Note: the PDK is modified. The flow below ran on IHP SG13G2 with a modified .lib file, in which the cells' delays, pin capacitances and power were randomly rescaled. The results are therefore not those of the original IHP SG13G2. The other PDK files (.lef, .gds, wire RC) are unchanged.

File: config.mk
export PLATFORM = ihp-sg13g2
export DESIGN_NAME = vram_blitter
export DESIGN_NICKNAME = d
export VERILOG_FILES = /design/src/rtl/vram_blitter.sv
export SDC_FILE = /design/constraint.sdc
export NUM_CORES = 1
export LEC_CHECK = 0
export BUFFER_PORTS_ARGS = -buffer_cell sg13g2_buf_2
export CAP_MARGIN = 20
export CORE_UTILIZATION = 50
export DETAILED_ROUTE_END_ITERATION = 6
export LIB_FILES = /design/modified/sg13g2_stdcell_typ_1p20V_25C.lib
export PLACE_DENSITY_LB_ADDON = 0.15
export RECOVER_POWER = 50
export SYNTH_ARGS = -nofsm -noshare
export SYNTH_HDL_FRONTEND = slang
export SYNTH_SLANG_ARGS = --single-unit
File: constraint.sdc
create_clock -name clk_24m -period 5 [get_ports clk_24m]
set_input_delay 0.75 -clock clk_24m [delete_from_list [all_inputs] [get_ports clk_24m]]
set_output_delay 0.75 -clock clk_24m [all_outputs]
set_load 0.03 [all_outputs]
File: src/rtl/vram_blitter.sv
// ---------------------------------------------------------------------------
// vram_blitter -- rectangular fill engine for planar VRAM.
//
// Writes a byte pattern into a rectangle of up to four 8 KB bit-planes that
// share the CPU-bus write port (0x8000-0xFFFF). Write slots are obtained via a
// bus_req/bus_gnt handshake; one write is emitted the cycle after each grant.
// Iteration order is plane (ascending), then column, then row; row and column
// wrap inside their plane.
//
// Optional feature: define BLIT_DITHER_EN to write pattern_odd on odd
// (absolute) rows; otherwise pattern_odd is ignored.
//
// Ports:
//   clk_24m      in   system clock (posedge)
//   reset        in   asynchronous active-high reset
//   start        in   one-cycle fill request (sampled in IDLE only)
//   abort        in   stop after the in-flight write
//   plane_mask   in   [MAX_PLANES] planes to fill
//   col_start    in   [5] first byte column
//   col_count    in   [5] column count, 0 = 32
//   row_start    in   [8] first row
//   row_count    in   [8] row count, 0 = 256
//   pattern      in   [8] fill byte
//   pattern_odd  in   [8] fill byte for odd rows (dither build only)
//   bus_gnt      in   write slot granted this cycle
//   bus_req      out  requesting write slots
//   addr         out  [16] {1, plane[1:0], col[4:0], row[7:0]}
//   dout         out  [8] write data
//   we           out  write strobe
//   busy         out  fill in progress
//   done         out  one-cycle completion/abort pulse
// ---------------------------------------------------------------------------
module vram_blitter #(
   parameter int MAX_PLANES = 4
) (
   input  logic                  clk_24m,
   input  logic                  reset,
   input  logic                  start,
   input  logic                  abort,
   input  logic [MAX_PLANES-1:0] plane_mask,
   input  logic [4:0]            col_start,
   input  logic [4:0]            col_count,
   input  logic [7:0]            row_start,
   input  logic [7:0]            row_count,
   input  logic [7:0]            pattern,
   input  logic [7:0]            pattern_odd,
   input  logic                  bus_gnt,
   output logic                  bus_req,
   output logic [15:0]           addr,
   output logic [7:0]            dout,
   output logic                  we,
   output logic                  busy,
   output logic                  done
);

   typedef enum logic [1:0] {
      IDLE   = 2'd0,
      SETUP  = 2'd1,
      RUN    = 2'd2,
      FINISH = 2'd3
   } state_t;

   state_t state, state_next;

   // Operands latched on start
   logic [MAX_PLANES-1:0] mask_l;
   logic [4:0]            col_start_l;
   logic [7:0]            row_start_l;
   logic [5:0]            cols_l;      // 1..32
   logic [8:0]            rows_l;      // 1..256
   logic [7:0]            pat_l;
`ifdef BLIT_DITHER_EN
   logic [7:0]            pat_odd_l;
`else
   logic                  unused_pattern_odd;
   assign unused_pattern_odd = ^pattern_odd;
`endif

   // Walk position
   logic [MAX_PLANES-1:0] mask_rem;    // planes not yet finished, incl. current
   logic [1:0]            plane;
   logic [4:0]            col;
   logic [7:0]            row;
   logic [5:0]            col_left;    // columns remaining incl. current
   logic [8:0]            row_left;    // rows remaining incl. current

   logic                  row_last;
   logic                  col_last;
   logic [MAX_PLANES-1:0] mask_next;
   logic                  last_write;

   // Lowest set bit of a plane mask (0 when the mask is empty)
   function automatic logic [1:0] low_plane(input logic [MAX_PLANES-1:0] m);
      logic [1:0] r;
      r = 2'd0;
      for (int i = MAX_PLANES - 1; i >= 0; i--) begin
         if (m[i]) begin
            r = 2'(i);
         end
      end
      return r;
   endfunction

   // End-of-row/column/plane detection for the current write position
   always_comb begin
      row_last   = (row_left == 9'd1);
      col_last   = (col_left == 6'd1);
      mask_next  = mask_rem & ~({{(MAX_PLANES-1){1'b0}}, 1'b1} << plane);
      last_write = row_last && col_last && (mask_next == '0);
   end

   // State register
   always_ff @(posedge clk_24m or posedge reset) begin
      if (reset) begin
         state <= IDLE;
      end else begin
         state <= state_next;
      end
   end

   // Next-state logic
   always_comb begin
      state_next = state;
      case (state)
         IDLE: begin
            if (start) state_next = SETUP;
            else       state_next = IDLE;
         end
         SETUP: begin
            if (abort || (mask_l == '0)) state_next = FINISH;
            else                         state_next = RUN;
         end
         RUN: begin
            // abort takes priority over a same-cycle grant: that slot is not used
            if (abort)                        state_next = FINISH;
            else if (bus_gnt && last_write)   state_next = FINISH;
            else                              state_next = RUN;
         end
         FINISH:  state_next = IDLE;
         default: state_next = IDLE;
      endcase
   end

   // Datapath: operand latch, address walk and registered outputs
   always_ff @(posedge clk_24m or posedge reset) begin
      if (reset) begin
         mask_l      <= '0;
         col_start_l <= 5'd0;
         row_start_l <= 8'd0;
         cols_l      <= 6'd0;
         rows_l      <= 9'd0;
         pat_l       <= 8'd0;
`ifdef BLIT_DITHER_EN
         pat_odd_l   <= 8'd0;
`endif
         mask_rem    <= '0;
         plane       <= 2'd0;
         col         <= 5'd0;
         row         <= 8'd0;
         col_left    <= 6'd0;
         row_left    <= 9'd0;
         bus_req     <= 1'b0;
         addr        <= 16'd0;
         dout        <= 8'd0;
         we          <= 1'b0;
         busy        <= 1'b0;
         done        <= 1'b0;
      end else begin
         we   <= 1'b0;
         done <= 1'b0;
         case (state)
            IDLE: begin
               if (start) begin
                  mask_l      <= plane_mask;
                  col_start_l <= col_start;
                  row_start_l <= row_start;
                  cols_l      <= (col_count == 5'd0) ? 6'd32  : {1'b0, col_count};
                  rows_l      <= (row_count == 8'd0) ? 9'd256 : {1'b0, row_count};
                  pat_l       <= pattern;
`ifdef BLIT_DITHER_EN
                  pat_odd_l   <= pattern_odd;
`endif
                  busy        <= 1'b1;
               end
            end
            SETUP: begin
               if (!(abort || (mask_l == '0))) begin
                  mask_rem <= mask_l;
                  plane    <= low_plane(mask_l);
                  col      <= col_start_l;
                  row      <= row_start_l;
                  col_left <= cols_l;
                  row_left <= rows_l;
                  bus_req  <= 1'b1;
               end
            end
            RUN: begin
               if (abort) begin
                  bus_req <= 1'b0;
               end else if (bus_gnt) begin
                  we   <= 1'b1;
                  addr <= {1'b1, plane, col, row};
`ifdef BLIT_DITHER_EN
                  dout <= row[0] ? pat_odd_l : pat_l;
`else
                  dout <= pat_l;
`endif
                  if (!row_last) begin
                     row      <= row + 8'd1;
                     row_left <= row_left - 9'd1;
                  end else begin
                     row      <= row_start_l;
                     row_left <= rows_l;
                     if (!col_last) begin
                        col      <= col + 5'd1;
                        col_left <= col_left - 6'd1;
                     end else begin
                        // next plane starts immediately from the latched origin
                        col      <= col_start_l;
                        col_left <= cols_l;
                        mask_rem <= mask_next;
                        plane    <= low_plane(mask_next);
                     end
                  end
                  if (last_write) begin
                     bus_req <= 1'b0;
                  end
               end
            end
            FINISH: begin
               done    <= 1'b1;
               busy    <= 1'b0;
               bus_req <= 1'b0;
            end
            default: begin
               bus_req <= 1'b0;
            end
         endcase
      end
   end

endmodule

File: ihp-sg13g2_excerpts/config.mk
# From ihp-sg13g2/config.mk (excerpt)
# A value set with ?= is a default, which the design's own settings replace.
export DONT_USE_CELLS += \
sg13g2_lgcp_1 \
sg13g2_sighold \
sg13g2_slgcp_1 \
sg13g2_dfrbp_2
export IO_PLACER_V ?= Metal2
export IO_PLACER_H ?= Metal3
export MIN_ROUTING_LAYER    ?= Metal2
export MAX_ROUTING_LAYER    ?= Metal5
File: ihp-sg13g2_excerpts/tech.lef
# From ihp-sg13g2/lef/sg13g2_tech.lef (excerpt)
LAYER Metal2
  TYPE ROUTING ;
  DIRECTION VERTICAL ;
  PITCH 0.48 ;
  WIDTH 0.20 ;
END Metal2
LAYER Metal3
  TYPE ROUTING ;
  DIRECTION HORIZONTAL ;
  PITCH 0.42 ;
  WIDTH 0.20 ;
END Metal3
LAYER Metal4
  TYPE ROUTING ;
  DIRECTION VERTICAL ;
  PITCH 0.48 ;
  WIDTH 0.20 ;
END Metal4
LAYER Metal5
  TYPE ROUTING ;
  DIRECTION HORIZONTAL ;
  PITCH 0.42 ;
  WIDTH 0.20 ;
END Metal5
# From ihp-sg13g2/lef/sg13g2_stdcell.lef (excerpt)
SITE CoreSite
  CLASS CORE ;
  SIZE 0.48 BY 3.78 ;
END CoreSite
File: ihp-sg13g2_excerpts/setRC.tcl
# From ihp-sg13g2/setRC.tcl (excerpt)
# Resistance in kohm and capacitance in pF, per um of wire. Final timing uses extracted values instead.
set_layer_rc -layer Metal2 -resistance 2.53519E-03 -capacitance 1.69121E-04
set_layer_rc -layer Metal3 -resistance 1.54329E-03 -capacitance 1.82832E-04
set_layer_rc -layer Metal4 -resistance 6.31424E-04 -capacitance 1.66454E-04
set_layer_rc -layer Metal5 -resistance 6.84051E-04 -capacitance 8.57431E-05
set_wire_rc -signal -resistance 2.07259E-03 -capacitance 1.73072E-04
set_wire_rc -clock -resistance 2.48603E-03 -capacitance 1.44812E-04
File: ihp-sg13g2_excerpts/modified/cells.lib
/* Modified .lib (not the original IHP SG13G2 values) */
/* An excerpt, not the whole library; the values are the modified ones that the flow read. It holds,
   for a selection of cell families, the type with the most instances after synthesis. It also
   covers part of the worst setup path after synthesis. Some of that path's arcs have their delay
   table, with only the index points near the path's slews and loads. Of an arc's conditions, only
   those that set its delay on the path are kept. Further tables are examples, with their first few
   index points only. Other cells, attributes and tables are omitted. */
/* /design/modified/sg13g2_stdcell_typ_1p20V_25C.lib (modified) */
library (sg13g2_stdcell_typ_1p20V_25C) {
  delay_model : table_lookup;
  capacitive_load_unit (1,pf);
  leakage_power_unit : "1pW";
  time_unit : "1ns";
  voltage_unit : "1V";
  nom_voltage : 1.2;
  power_lut_template (POWER_7x7ds1) {
    variable_1 : input_transition_time;
    variable_2 : total_output_net_capacitance;
  }
  lu_table_template (TIMING_DELAY_7x7ds1) {
    variable_1 : input_net_transition;
    variable_2 : total_output_net_capacitance;
  }
  power_lut_template (passive_POWER_7x1ds1) {
    variable_1 : input_transition_time;
  }
  cell (sg13g2_a21oi_1) {
    area : 9.072;
    cell_leakage_power : 98.4502;
    pin (Y) {
      direction : "output";
      function : "!((A1*A2)+B1)";
      max_capacitance : 0.3;
      timing () {
        related_pin : "A1";
        timing_sense : negative_unate;
        timing_type : combinational;
        cell_rise (TIMING_DELAY_7x7ds1) {
          index_1 ("0.0186, 0.0966");
          index_2 ("0.001, 0.0234, 0.039");
          values ( \
            "0.0769327, 0.293073, 0.440727", \
            "0.119142, 0.346306, 0.494655" \
          );
        }
      }
    }
    pin (A1) {
      direction : "input";
      capacitance : 0.00280295;
    }
    pin (A2) {
      direction : "input";
      capacitance : 0.00283603;
    }
    pin (B1) {
      direction : "input";
      capacitance : 0.00267681;
    }
  }
  cell (sg13g2_and2_1) {
    area : 9.072;
    cell_leakage_power : 94.9509;
    pin (X) {
      direction : "output";
      function : "(A*B)";
      max_capacitance : 0.3;
      timing () {
        related_pin : "A";
        timing_sense : positive_unate;
        timing_type : combinational;
        cell_rise (TIMING_DELAY_7x7ds1) {
          index_1 ("0.0186, 0.0966, 0.174");
          index_2 ("0.001, 0.0234");
          values ( \
            "0.116021, 0.236394", \
            "0.172353, 0.294429", \
            "0.209319, 0.332841" \
          );
        }
      }
    }
    pin (A) {
      direction : "input";
      capacitance : 0.00213575;
    }
    pin (B) {
      direction : "input";
      capacitance : 0.00213034;
    }
  }
  cell (sg13g2_buf_1) {
    area : 7.2576;
    cell_leakage_power : 138.999;
    pin (X) {
      direction : "output";
      function : "A";
      max_capacitance : 0.3;
    }
    pin (A) {
      direction : "input";
      capacitance : 0.00219549;
    }
  }
  cell (sg13g2_buf_4) {
    area : 14.5152;
    pin (X) {
      direction : "output";
      function : "A";
      max_capacitance : 1.2;
      timing () {
        related_pin : "A";
        timing_sense : positive_unate;
        timing_type : combinational;
        cell_rise (TIMING_DELAY_7x7ds1) {
          index_1 ("0.0966, 0.174");
          index_2 ("0.001, 0.0936, 0.156");
          values ( \
            "0.114813, 0.193141, 0.23781", \
            "0.14491, 0.225761, 0.270257" \
          );
        }
      }
    }
    pin (A) {
      direction : "input";
      capacitance : 0.00359109;
    }
  }
  cell (sg13g2_buf_8) {
    area : 23.5872;
    pin (X) {
      direction : "output";
      function : "A";
      max_capacitance : 2.4;
      timing () {
        related_pin : "A";
        timing_sense : positive_unate;
        timing_type : combinational;
        cell_rise (TIMING_DELAY_7x7ds1) {
          index_1 ("0.0186, 0.0966");
          index_2 ("0.001, 0.1872, 0.312");
          values ( \
            "0.0569878, 0.131285, 0.17603", \
            "0.0955521, 0.171049, 0.215641" \
          );
        }
      }
    }
    pin (A) {
      direction : "input";
      capacitance : 0.00830881;
    }
  }
  cell (sg13g2_dfrbpq_1) {
    area : 48.9888;
    cell_leakage_power : 362.466;
    pin (Q) {
      direction : "output";
      function : "IQ";
      max_capacitance : 0.3;
      timing () {
        related_pin : "CLK";
        timing_sense : non_unate;
        timing_type : rising_edge;
        cell_rise (TIMING_DELAY_7x7ds1) {
          index_1 ("0.0186, 0.0966");
          index_2 ("0.001, 0.0234");
          values ( \
            "0.221963, 0.31461", \
            "0.275314, 0.368777" \
          );
        }
      }
    }
    pin (CLK) {
      direction : "input";
      capacitance : 0.00279738;
      internal_power () {
        rise_power (passive_POWER_7x1ds1) {
          index_1 ("0.0186, 0.0966");
          values ( \
            "0.0131457, 0.012686" \
          );
        }
      }
    }
    pin (D) {
      direction : "input";
      capacitance : 0.00143382;
    }
    pin (RESET_B) {
      direction : "input";
      capacitance : 0.00513753;
    }
    ff (IQ,IQN) {
      clear : "RESET_B'";
      clocked_on : "CLK";
      next_state : "D";
    }
  }
  cell (sg13g2_inv_1) {
    area : 5.4432;
    cell_leakage_power : 69.3035;
    pin (Y) {
      direction : "output";
      function : "!(A)";
      max_capacitance : 0.3;
      timing () {
        related_pin : "A";
        timing_sense : negative_unate;
        timing_type : combinational;
        cell_rise (TIMING_DELAY_7x7ds1) {
          index_1 ("0.0186, 0.0966, 0.174");
          index_2 ("0.001, 0.0234, 0.039");
          values ( \
            "0.0363995, 0.150268, 0.226802", \
            "0.0705051, 0.225461, 0.305045", \
            "0.087543, 0.285023, 0.373889" \
          );
        }
      }
    }
    pin (A) {
      direction : "input";
      capacitance : 0.0030395;
    }
  }
  cell (sg13g2_mux2_1) {
    area : 18.144;
    cell_leakage_power : 211.852;
    pin (X) {
      direction : "output";
      function : "(!S*A0)+(S*A1)";
      max_capacitance : 0.3;
      timing () {
        related_pin : "S";
        timing_sense : negative_unate;
        timing_type : combinational;
        when : "(A0 * !A1)";
        cell_fall (TIMING_DELAY_7x7ds1) {
          index_1 ("0.0186, 0.0966, 0.174");
          index_2 ("0.001, 0.0234");
          values ( \
            "0.218999, 0.323401", \
            "0.271747, 0.376035", \
            "0.30536, 0.409462" \
          );
        }
      }
      internal_power () {
        related_pin : "S";
        rise_power (POWER_7x7ds1) {
          index_1 ("0.0186, 0.0966, 0.174");
          index_2 ("0.001, 0.0234");
          values ( \
            "0.0114367, 0.0119163", \
            "0.0113216, 0.0117769", \
            "0.0112823, 0.0116484" \
          );
        }
      }
    }
    pin (A0) {
      direction : "input";
      capacitance : 0.0025303;
    }
    pin (A1) {
      direction : "input";
      capacitance : 0.002625;
    }
    pin (S) {
      direction : "input";
      capacitance : 0.00459578;
    }
  }
  cell (sg13g2_nand2_1) {
    area : 7.2576;
    cell_leakage_power : 77.9958;
    pin (Y) {
      direction : "output";
      function : "!(A*B)";
      max_capacitance : 0.3;
    }
    pin (A) {
      direction : "input";
      capacitance : 0.00346312;
    }
    pin (B) {
      direction : "input";
      capacitance : 0.00357374;
    }
  }
  cell (sg13g2_nand2b_1) {
    area : 9.072;
    pin (Y) {
      direction : "output";
      function : "!(!A_N*B)";
      max_capacitance : 0.3;
      timing () {
        related_pin : "A_N";
        timing_sense : positive_unate;
        timing_type : combinational;
        cell_fall (TIMING_DELAY_7x7ds1) {
          index_1 ("0.0186, 0.0966");
          index_2 ("0.001, 0.0234");
          values ( \
            "0.0858309, 0.2174", \
            "0.129956, 0.262337" \
          );
        }
      }
    }
    pin (A_N) {
      direction : "input";
      capacitance : 0.00269062;
    }
    pin (B) {
      direction : "input";
      capacitance : 0.00363044;
    }
  }
  cell (sg13g2_nor2_1) {
    area : 7.2576;
    cell_leakage_power : 53.071;
    pin (Y) {
      direction : "output";
      function : "!(A+B)";
      max_capacitance : 0.3;
      timing () {
        related_pin : "A";
        timing_sense : negative_unate;
        timing_type : combinational;
        cell_rise (TIMING_DELAY_7x7ds1) {
          index_1 ("0.0186, 0.0966");
          index_2 ("0.001, 0.0234");
          values ( \
            "0.0448843, 0.185021", \
            "0.0702033, 0.218323" \
          );
        }
      }
    }
    pin (A) {
      direction : "input";
      capacitance : 0.00285824;
    }
    pin (B) {
      direction : "input";
      capacitance : 0.00274392;
    }
  }
  cell (sg13g2_o21ai_1) {
    area : 9.072;
    cell_leakage_power : 93.7136;
    pin (Y) {
      direction : "output";
      function : "!((A1+A2)*B1)";
      max_capacitance : 0.3;
      timing () {
        related_pin : "B1";
        timing_sense : negative_unate;
        timing_type : combinational;
        when : "(!A1 * A2)";
        cell_rise (TIMING_DELAY_7x7ds1) {
          index_1 ("0.0186, 0.0966, 0.174");
          index_2 ("0.001, 0.0234, 0.039");
          values ( \
            "0.0429865, 0.170335, 0.256088", \
            "0.0819869, 0.2415, 0.329117", \
            "0.10252, 0.300858, 0.395652" \
          );
        }
      }
      internal_power () {
        related_pin : "B1";
        rise_power (POWER_7x7ds1) {
          index_1 ("0.0186, 0.0966, 0.174");
          index_2 ("0.001, 0.0234, 0.039");
          values ( \
            "0.00265826, 0.00346437, 0.0034524", \
            "0.00241752, 0.00309389, 0.00315506", \
            "0.00265026, 0.00286683, 0.00308086" \
          );
        }
      }
    }
    pin (A1) {
      direction : "input";
      capacitance : 0.00411329;
    }
    pin (A2) {
      direction : "input";
      capacitance : 0.00407553;
    }
    pin (B1) {
      direction : "input";
      capacitance : 0.00391575;
    }
  }
  cell (sg13g2_or2_1) {
    area : 9.072;
    cell_leakage_power : 112.597;
    pin (X) {
      direction : "output";
      function : "(A+B)";
      max_capacitance : 0.3;
    }
    pin (A) {
      direction : "input";
      capacitance : 0.00271563;
    }
    pin (B) {
      direction : "input";
      capacitance : 0.00252683;
    }
  }
  cell (sg13g2_or3_1) {
    area : 12.7008;
    pin (X) {
      direction : "output";
      function : "(A+B+C)";
      max_capacitance : 0.3;
      timing () {
        related_pin : "C";
        timing_sense : positive_unate;
        timing_type : combinational;
        cell_fall (TIMING_DELAY_7x7ds1) {
          index_1 ("0.0966, 0.174");
          index_2 ("0.001, 0.0234, 0.039");
          values ( \
            "0.165327, 0.253511, 0.298094", \
            "0.192307, 0.28202, 0.327155" \
          );
        }
      }
    }
    pin (A) {
      direction : "input";
      capacitance : 0.00285365;
    }
    pin (B) {
      direction : "input";
      capacitance : 0.00278039;
    }
    pin (C) {
      direction : "input";
      capacitance : 0.00264339;
    }
  }
  cell (sg13g2_xnor2_1) {
    area : 14.5152;
    cell_leakage_power : 202.558;
    pin (Y) {
      direction : "output";
      function : "!(A^B)";
      max_capacitance : 0.3;
      timing () {
        related_pin : "A";
        timing_sense : non_unate;
        timing_type : combinational;
        cell_rise (TIMING_DELAY_7x7ds1) {
          index_1 ("0.0186, 0.0966");
          index_2 ("0.001, 0.0234");
          values ( \
            "0.0723468, 0.247932", \
            "0.108977, 0.290715" \
          );
        }
      }
    }
    pin (A) {
      direction : "input";
      capacitance : 0.00618397;
    }
    pin (B) {
      direction : "input";
      capacitance : 0.00559714;
    }
  }
}
# results with the modified .lib
* The excerpt's cells in the synthesized netlist
Cells by type:
- dfrbpq_1 | number 104, area of all instances 5094.8 µm²
- mux2_1 | number 56, area of all instances 1016.1 µm²
- o21ai_1 | number 49, area of all instances 444.5 µm²
- nand2_1 | number 33, area of all instances 239.5 µm²
- nor2_1 | number 26, area of all instances 188.7 µm²
- a21oi_1 | number 24, area of all instances 217.7 µm²
- inv_1 | number 23, area of all instances 125.2 µm²
- buf_1 | number 15, area of all instances 108.9 µm²
- buf_4 | number 7, area of all instances 101.6 µm²
- buf_8 | number 6, area of all instances 141.5 µm²
- and2_1 | number 6, area of all instances 54.4 µm²
- nand2b_1 | number 5, area of all instances 45.4 µm²
- xnor2_1 | number 4, area of all instances 58.1 µm²
- or2_1 | number 3, area of all instances 27.2 µm²
- or3_1 | number 2, area of all instances 25.4 µm²
- types not in the excerpt (20) | number 83, area of all instances 950.3 µm²
- total | number 446, area of all instances 8839.3 µm²

* Cell delays on the worst setup path before layout
Ideal clock, no wire load.
Start of the path: path type input to register, arrival at the input port 0.7500 ns
Arc by arc:
- nand2b_1 | pins A_N to Y, transitions fall to fall, slew at the input 0.0000 ns, load capacitance 0.0130 pF, arc delay 0.1455 ns, output arrival 0.8955 ns
- or3_1 | pins C to X, transitions fall to fall, slew at the input 0.1201 ns, load capacitance 0.0034 pF, arc delay 0.1832 ns, output arrival 1.0787 ns
- buf_4 | pins A to X, transitions fall to fall, slew at the input 0.0431 ns, load capacitance 0.0198 pF, arc delay 0.0890 ns, output arrival 1.1677 ns
- o21ai_1 | pins B1 to Y, transitions fall to rise, slew at the input 0.0314 ns, load capacitance 0.0037 pF, arc delay 0.0656 ns, output arrival 1.2333 ns
- buf_4 | pins A to X, transitions rise to rise, slew at the input 0.1257 ns, load capacitance 0.0287 pF, arc delay 0.1498 ns, output arrival 1.3831 ns
- buf_8 | pins A to X, transitions rise to rise, slew at the input 0.0504 ns, load capacitance 0.0367 pF, arc delay 0.0870 ns, output arrival 1.4702 ns
- mux2_1 | pins S to X, transitions rise to fall, slew at the input 0.0336 ns, load capacitance 0.0014 pF, arc delay 0.2312 ns, output arrival 1.7014 ns
At the end point: arrival time 1.7014 ns, data required time 4.8168 ns, path slack 3.1155 ns

# results with the modified .lib
==> results.py <==
metrics = {
    "timing": {
        "setup_viol": 0,
        "setup_tns_ns": 0,
        "hold_viol": 0,
        "slew_headroom": 0.7775,
        "finalCritPeriodShare": 0.5660,
        "slew_violations": 0,
        "fmax_mhz": 353.3,
        "drv_fanout": 1,
        "finClkSkew_ns": 0.004635,
        "rsz0062_at_grt": "no",
        "worst_pin_slew_ns": 0.5578,
        "timing.final.crit_period_ns": 2.830,
    },
    "cts": {
        "cts_resized": 0,
        "cts.sinks": 104,
        "cts_buffer_depth": 2,
        "root_buffer": "buf_4",
        "ctsHoldBuffers": 0,
        "worstSkewPairLatency_ns": 0.34,
        "cts_tree": "built",
        "numCtsBuffers": 17,
        "cts_setup_buffers": 0,
        "path_clk_slew_ns": 0.04,
        "h-tree-depth": 4,
    },
    "logic_synthesis": {
        "synth_seq_cells": 104,
        "yosysMostFrequentCell": "dfrbpq_1",
        "ys_top_cells_by_count": "dfrbpq_1 (104), mux2_1 (56), o21ai_1 (49)",
        "synthTopCellsByArea": "dfrbpq_1 (58%), mux2_1 (11%), o21ai_1 (5.0%)",
        "synth_top_area_cell": "dfrbpq_1",
        "avgSynthCellArea_um2": 19.82,
        "yosysTopAreaCellShare": 0.5764,
        "syn_nets": 497,
        "synth_cells": 446,
        "ys.flop_type": "dfrbpq_1",
        "ys_types": 35,
        "ys_seq_area_frac": 0.5764,
        "netlist_area_mm2": 0.008840,
        "ys_warn_count": 1,
    },
    "setup_path": {
        "crit_top_cell": "o21ai_1",
        "cp_max_fo": 8,
        "critPathArrivalTime_ns": 2.97,
        "cp-end-kind": "flop",
        "crit_slowest_cell": "o21ai_1",
        "critPathRequiredTime_ns": 5.14,
        "criticalPathCategory": "flop to flop",
        "critPathTopFamily": "compound AO/OA/AOI/OAI gates",
        "critPathBufInv": 2,
        "worstPathCellList": "nor4_2, nand3_1, o21ai_1, buf_1, buf_1, o21ai_1, o21ai_1",
        "cp_slowest_stage_delay_ns": 0.70,
        "cp-start-kind": "flop",
        "rrSetupSlack_ns": 2.17,
    },
    "power": {
        "switchingPower_mw": 0.8469,
        "power.density_mw_per_mm2": 370.2,
        "seqPwrFrac": 0.592,
        "pwr-share-comb": 0.267,
        "power.internal_mw": 2.770,
        "power_frac_clock": 0.141,
        "ir_drop_mv": 4.857,
        "p_sw_frac": 0.2341,
        "p_leak_nw": 561.0,
    },
    "die": {
        "initial_core_util": 0.5192,
        "fp-row-count": 34,
        "die_y_um": 168.0,
        "dieArea_mm2": 0.02821,
        "die_w_um": 168.0,
        "tap_cells": 0,
        "floorplan.io_pins": 79,
        "core_region_area_mm2": 0.01703,
    },
    "grt": {
        "grt_start_max_net_pins": 17,
        "grt_overflow_total": 0,
        "antenna_found_initial": 0,
        "grt_pass1_vias": 3771,
        "grt_use_total": 0.07294,
        "grt_pass1_wl_um": 23960,
    },
    "route": {
        "dr_total_vias": 3528,
        "post-route-drc-count": 0,
        "dr.pass1.iters": 4,
        "antenna_left": 0,
        "viasPerCell": 6.415,
        "routedWlPerCell_um": 26.75,
        "wl_um": 14710,
        "drtIter0Drc": 206,
    },
    "hold_path": {
        "hp-class": "flop to flop",
    },
    "placement": {
        "place.gp.congestion": 0.4936,
        "port_buffers": 70,
        "dp_hpwl_um": 11290,
    },
    "finish": {
        "fin_nets": 595,
        "nFillCells": 916,
        "multi_input_area_mm2": 0.003222,
        "final_core_util": 0.5738,
        "n_antenna_cell": 0,
        "areaGrowthSynthToFinish_pct": 10.53,
        "layout-drive-gt1-share": 0.1218,
        "ff_latch_area_mm2": 0.005095,
    },
    "run_status": {
        "status": "finished with violations",
        "violations": "fanout limit",
    },
    "flow_run": {
        "max-cap-violations": 0,
    },
}
## layout by cell type, fill, tap and decap left out
cell	synthesis	routed
a21o_1	6	6
a21oi_1	24	24
a21oi_2	1	1
a221oi_1	4	4
a22oi_1	13	13
and2_1	6	6
and3_1	3	3
and4_1	2	2
buf_1	15	68
buf_2	3	42
buf_4	7	1
buf_8	6	16
dfrbpq_1	104	104
inv_1	23	31
inv_8	1	1
mux2_1	56	56
nand2_1	33	33
nand2_2	1	1
nand2b_1	5	5
nand3_1	15	15
nand3b_1	5	5
nand4_1	4	4
nor2_1	26	26
nor2_2	2	2
nor2b_1	4	4
nor3_1	7	7
nor3_2	1	1
nor4_1	5	5
nor4_2	2	2
o21ai_1	49	49
or2_1	3	3
or3_1	2	2
or4_1	2	2
xnor2_1	4	4
xor2_1	2	2
## power by group through the flow
| stage | clock, mW | sequential, mW | combinational, mW |
|---|---|---|---|
| 2_1_floorplan | 0 | 2.20 | 0.741 |
| 3_3_place_gp | 0 | 2.15 | 0.973 |
| 3_5_place_dp | 0 | 2.16 | 0.992 |
| 4_1_cts | 0.520 | 2.15 | 0.997 |
| 5_1_grt | 0.549 | 2.18 | 1.06 |
| 6_report | 0.509 | 2.14 | 0.965 |
## cells by family (layout without fill, tap and decap cells)
logic type,count (synthesis),count (layout),share of synthesized area
AO/OA/AOI/OAI,97,97,0.1077
flip-flops,104,104,0.5764
buffers and inverters,55,159,0.05912
AND/OR/NAND/NOR,128,128,0.1320
multiplexers,56,56,0.1149
XOR/XNOR,6,6,0.009853
## state kept, by name, summed over array words and instances (netlist names)
signal,flops
addr,16
row_left,9
rows_l,9
dout,8
pat_l,8
row,8
row_start_l,8
col_left,6
cols_l,6
col,5
col_start_l,5
mask_l,4
mask_rem,4
plane,2
state,2
bus_req,1
busy,1
done,1
we,1
## final cells by class
type | count | share of cell area
multi-input cells | 287 | 0.3298
flip-flops and latches | 104 | 0.5214
clock inverters | 8 | 0.004457
inverters | 24 | 0.01467
clock buffers | 17 | 0.04011
repair buffers | 110 | 0.08951
## per-stage QoR
| step | power, mW | cell area (µm²) | worst slack (ns) | cells | hold slack (ns) |
|---|---|---|---|---|---|
| 2_1_floorplan | 2.945 | 8840 | 0.5688 | 446 | 0.4027 |
| 3_3_place_gp | 3.128 | 9386 | 1.995 | 525 | 0.3965 |
| 6_report | 3.617 | 9771 | 2.170 | 550 | 0.4080 |
| 5_1_grt | 3.790 | 9771 | 1.818 | 550 | 0.4394 |
| 3_5_place_dp | 3.154 | 9386 | 1.985 | 525 | 0.4020 |
| 4_1_cts | 3.665 | 9821 | 2.165 | 550 | 0.4166 |
## final timing paths
kind                             startpoint             end  depth (start not counted)
worst max register to register  row_left[3]          col[0]                          7
worst min-delay path               addr[15]        addr[15]                          1
worst min register to register     addr[15]        addr[15]                          1
worst max-delay path            row_left[3]          col[0]                          7
max in group asynchronous             reset  row_start_l[2]                          7
min in group asynchronous             reset         dout[5]                          2
## routing by layer
metal | track usage | wire length, µm
Metal4 | 0.0004846 | 191
Metal5 | 0 | 0
Metal3 | 0.1233 | 7085
Metal2 | 0.1732 | 7437
(Power assumes the default switching activity.)
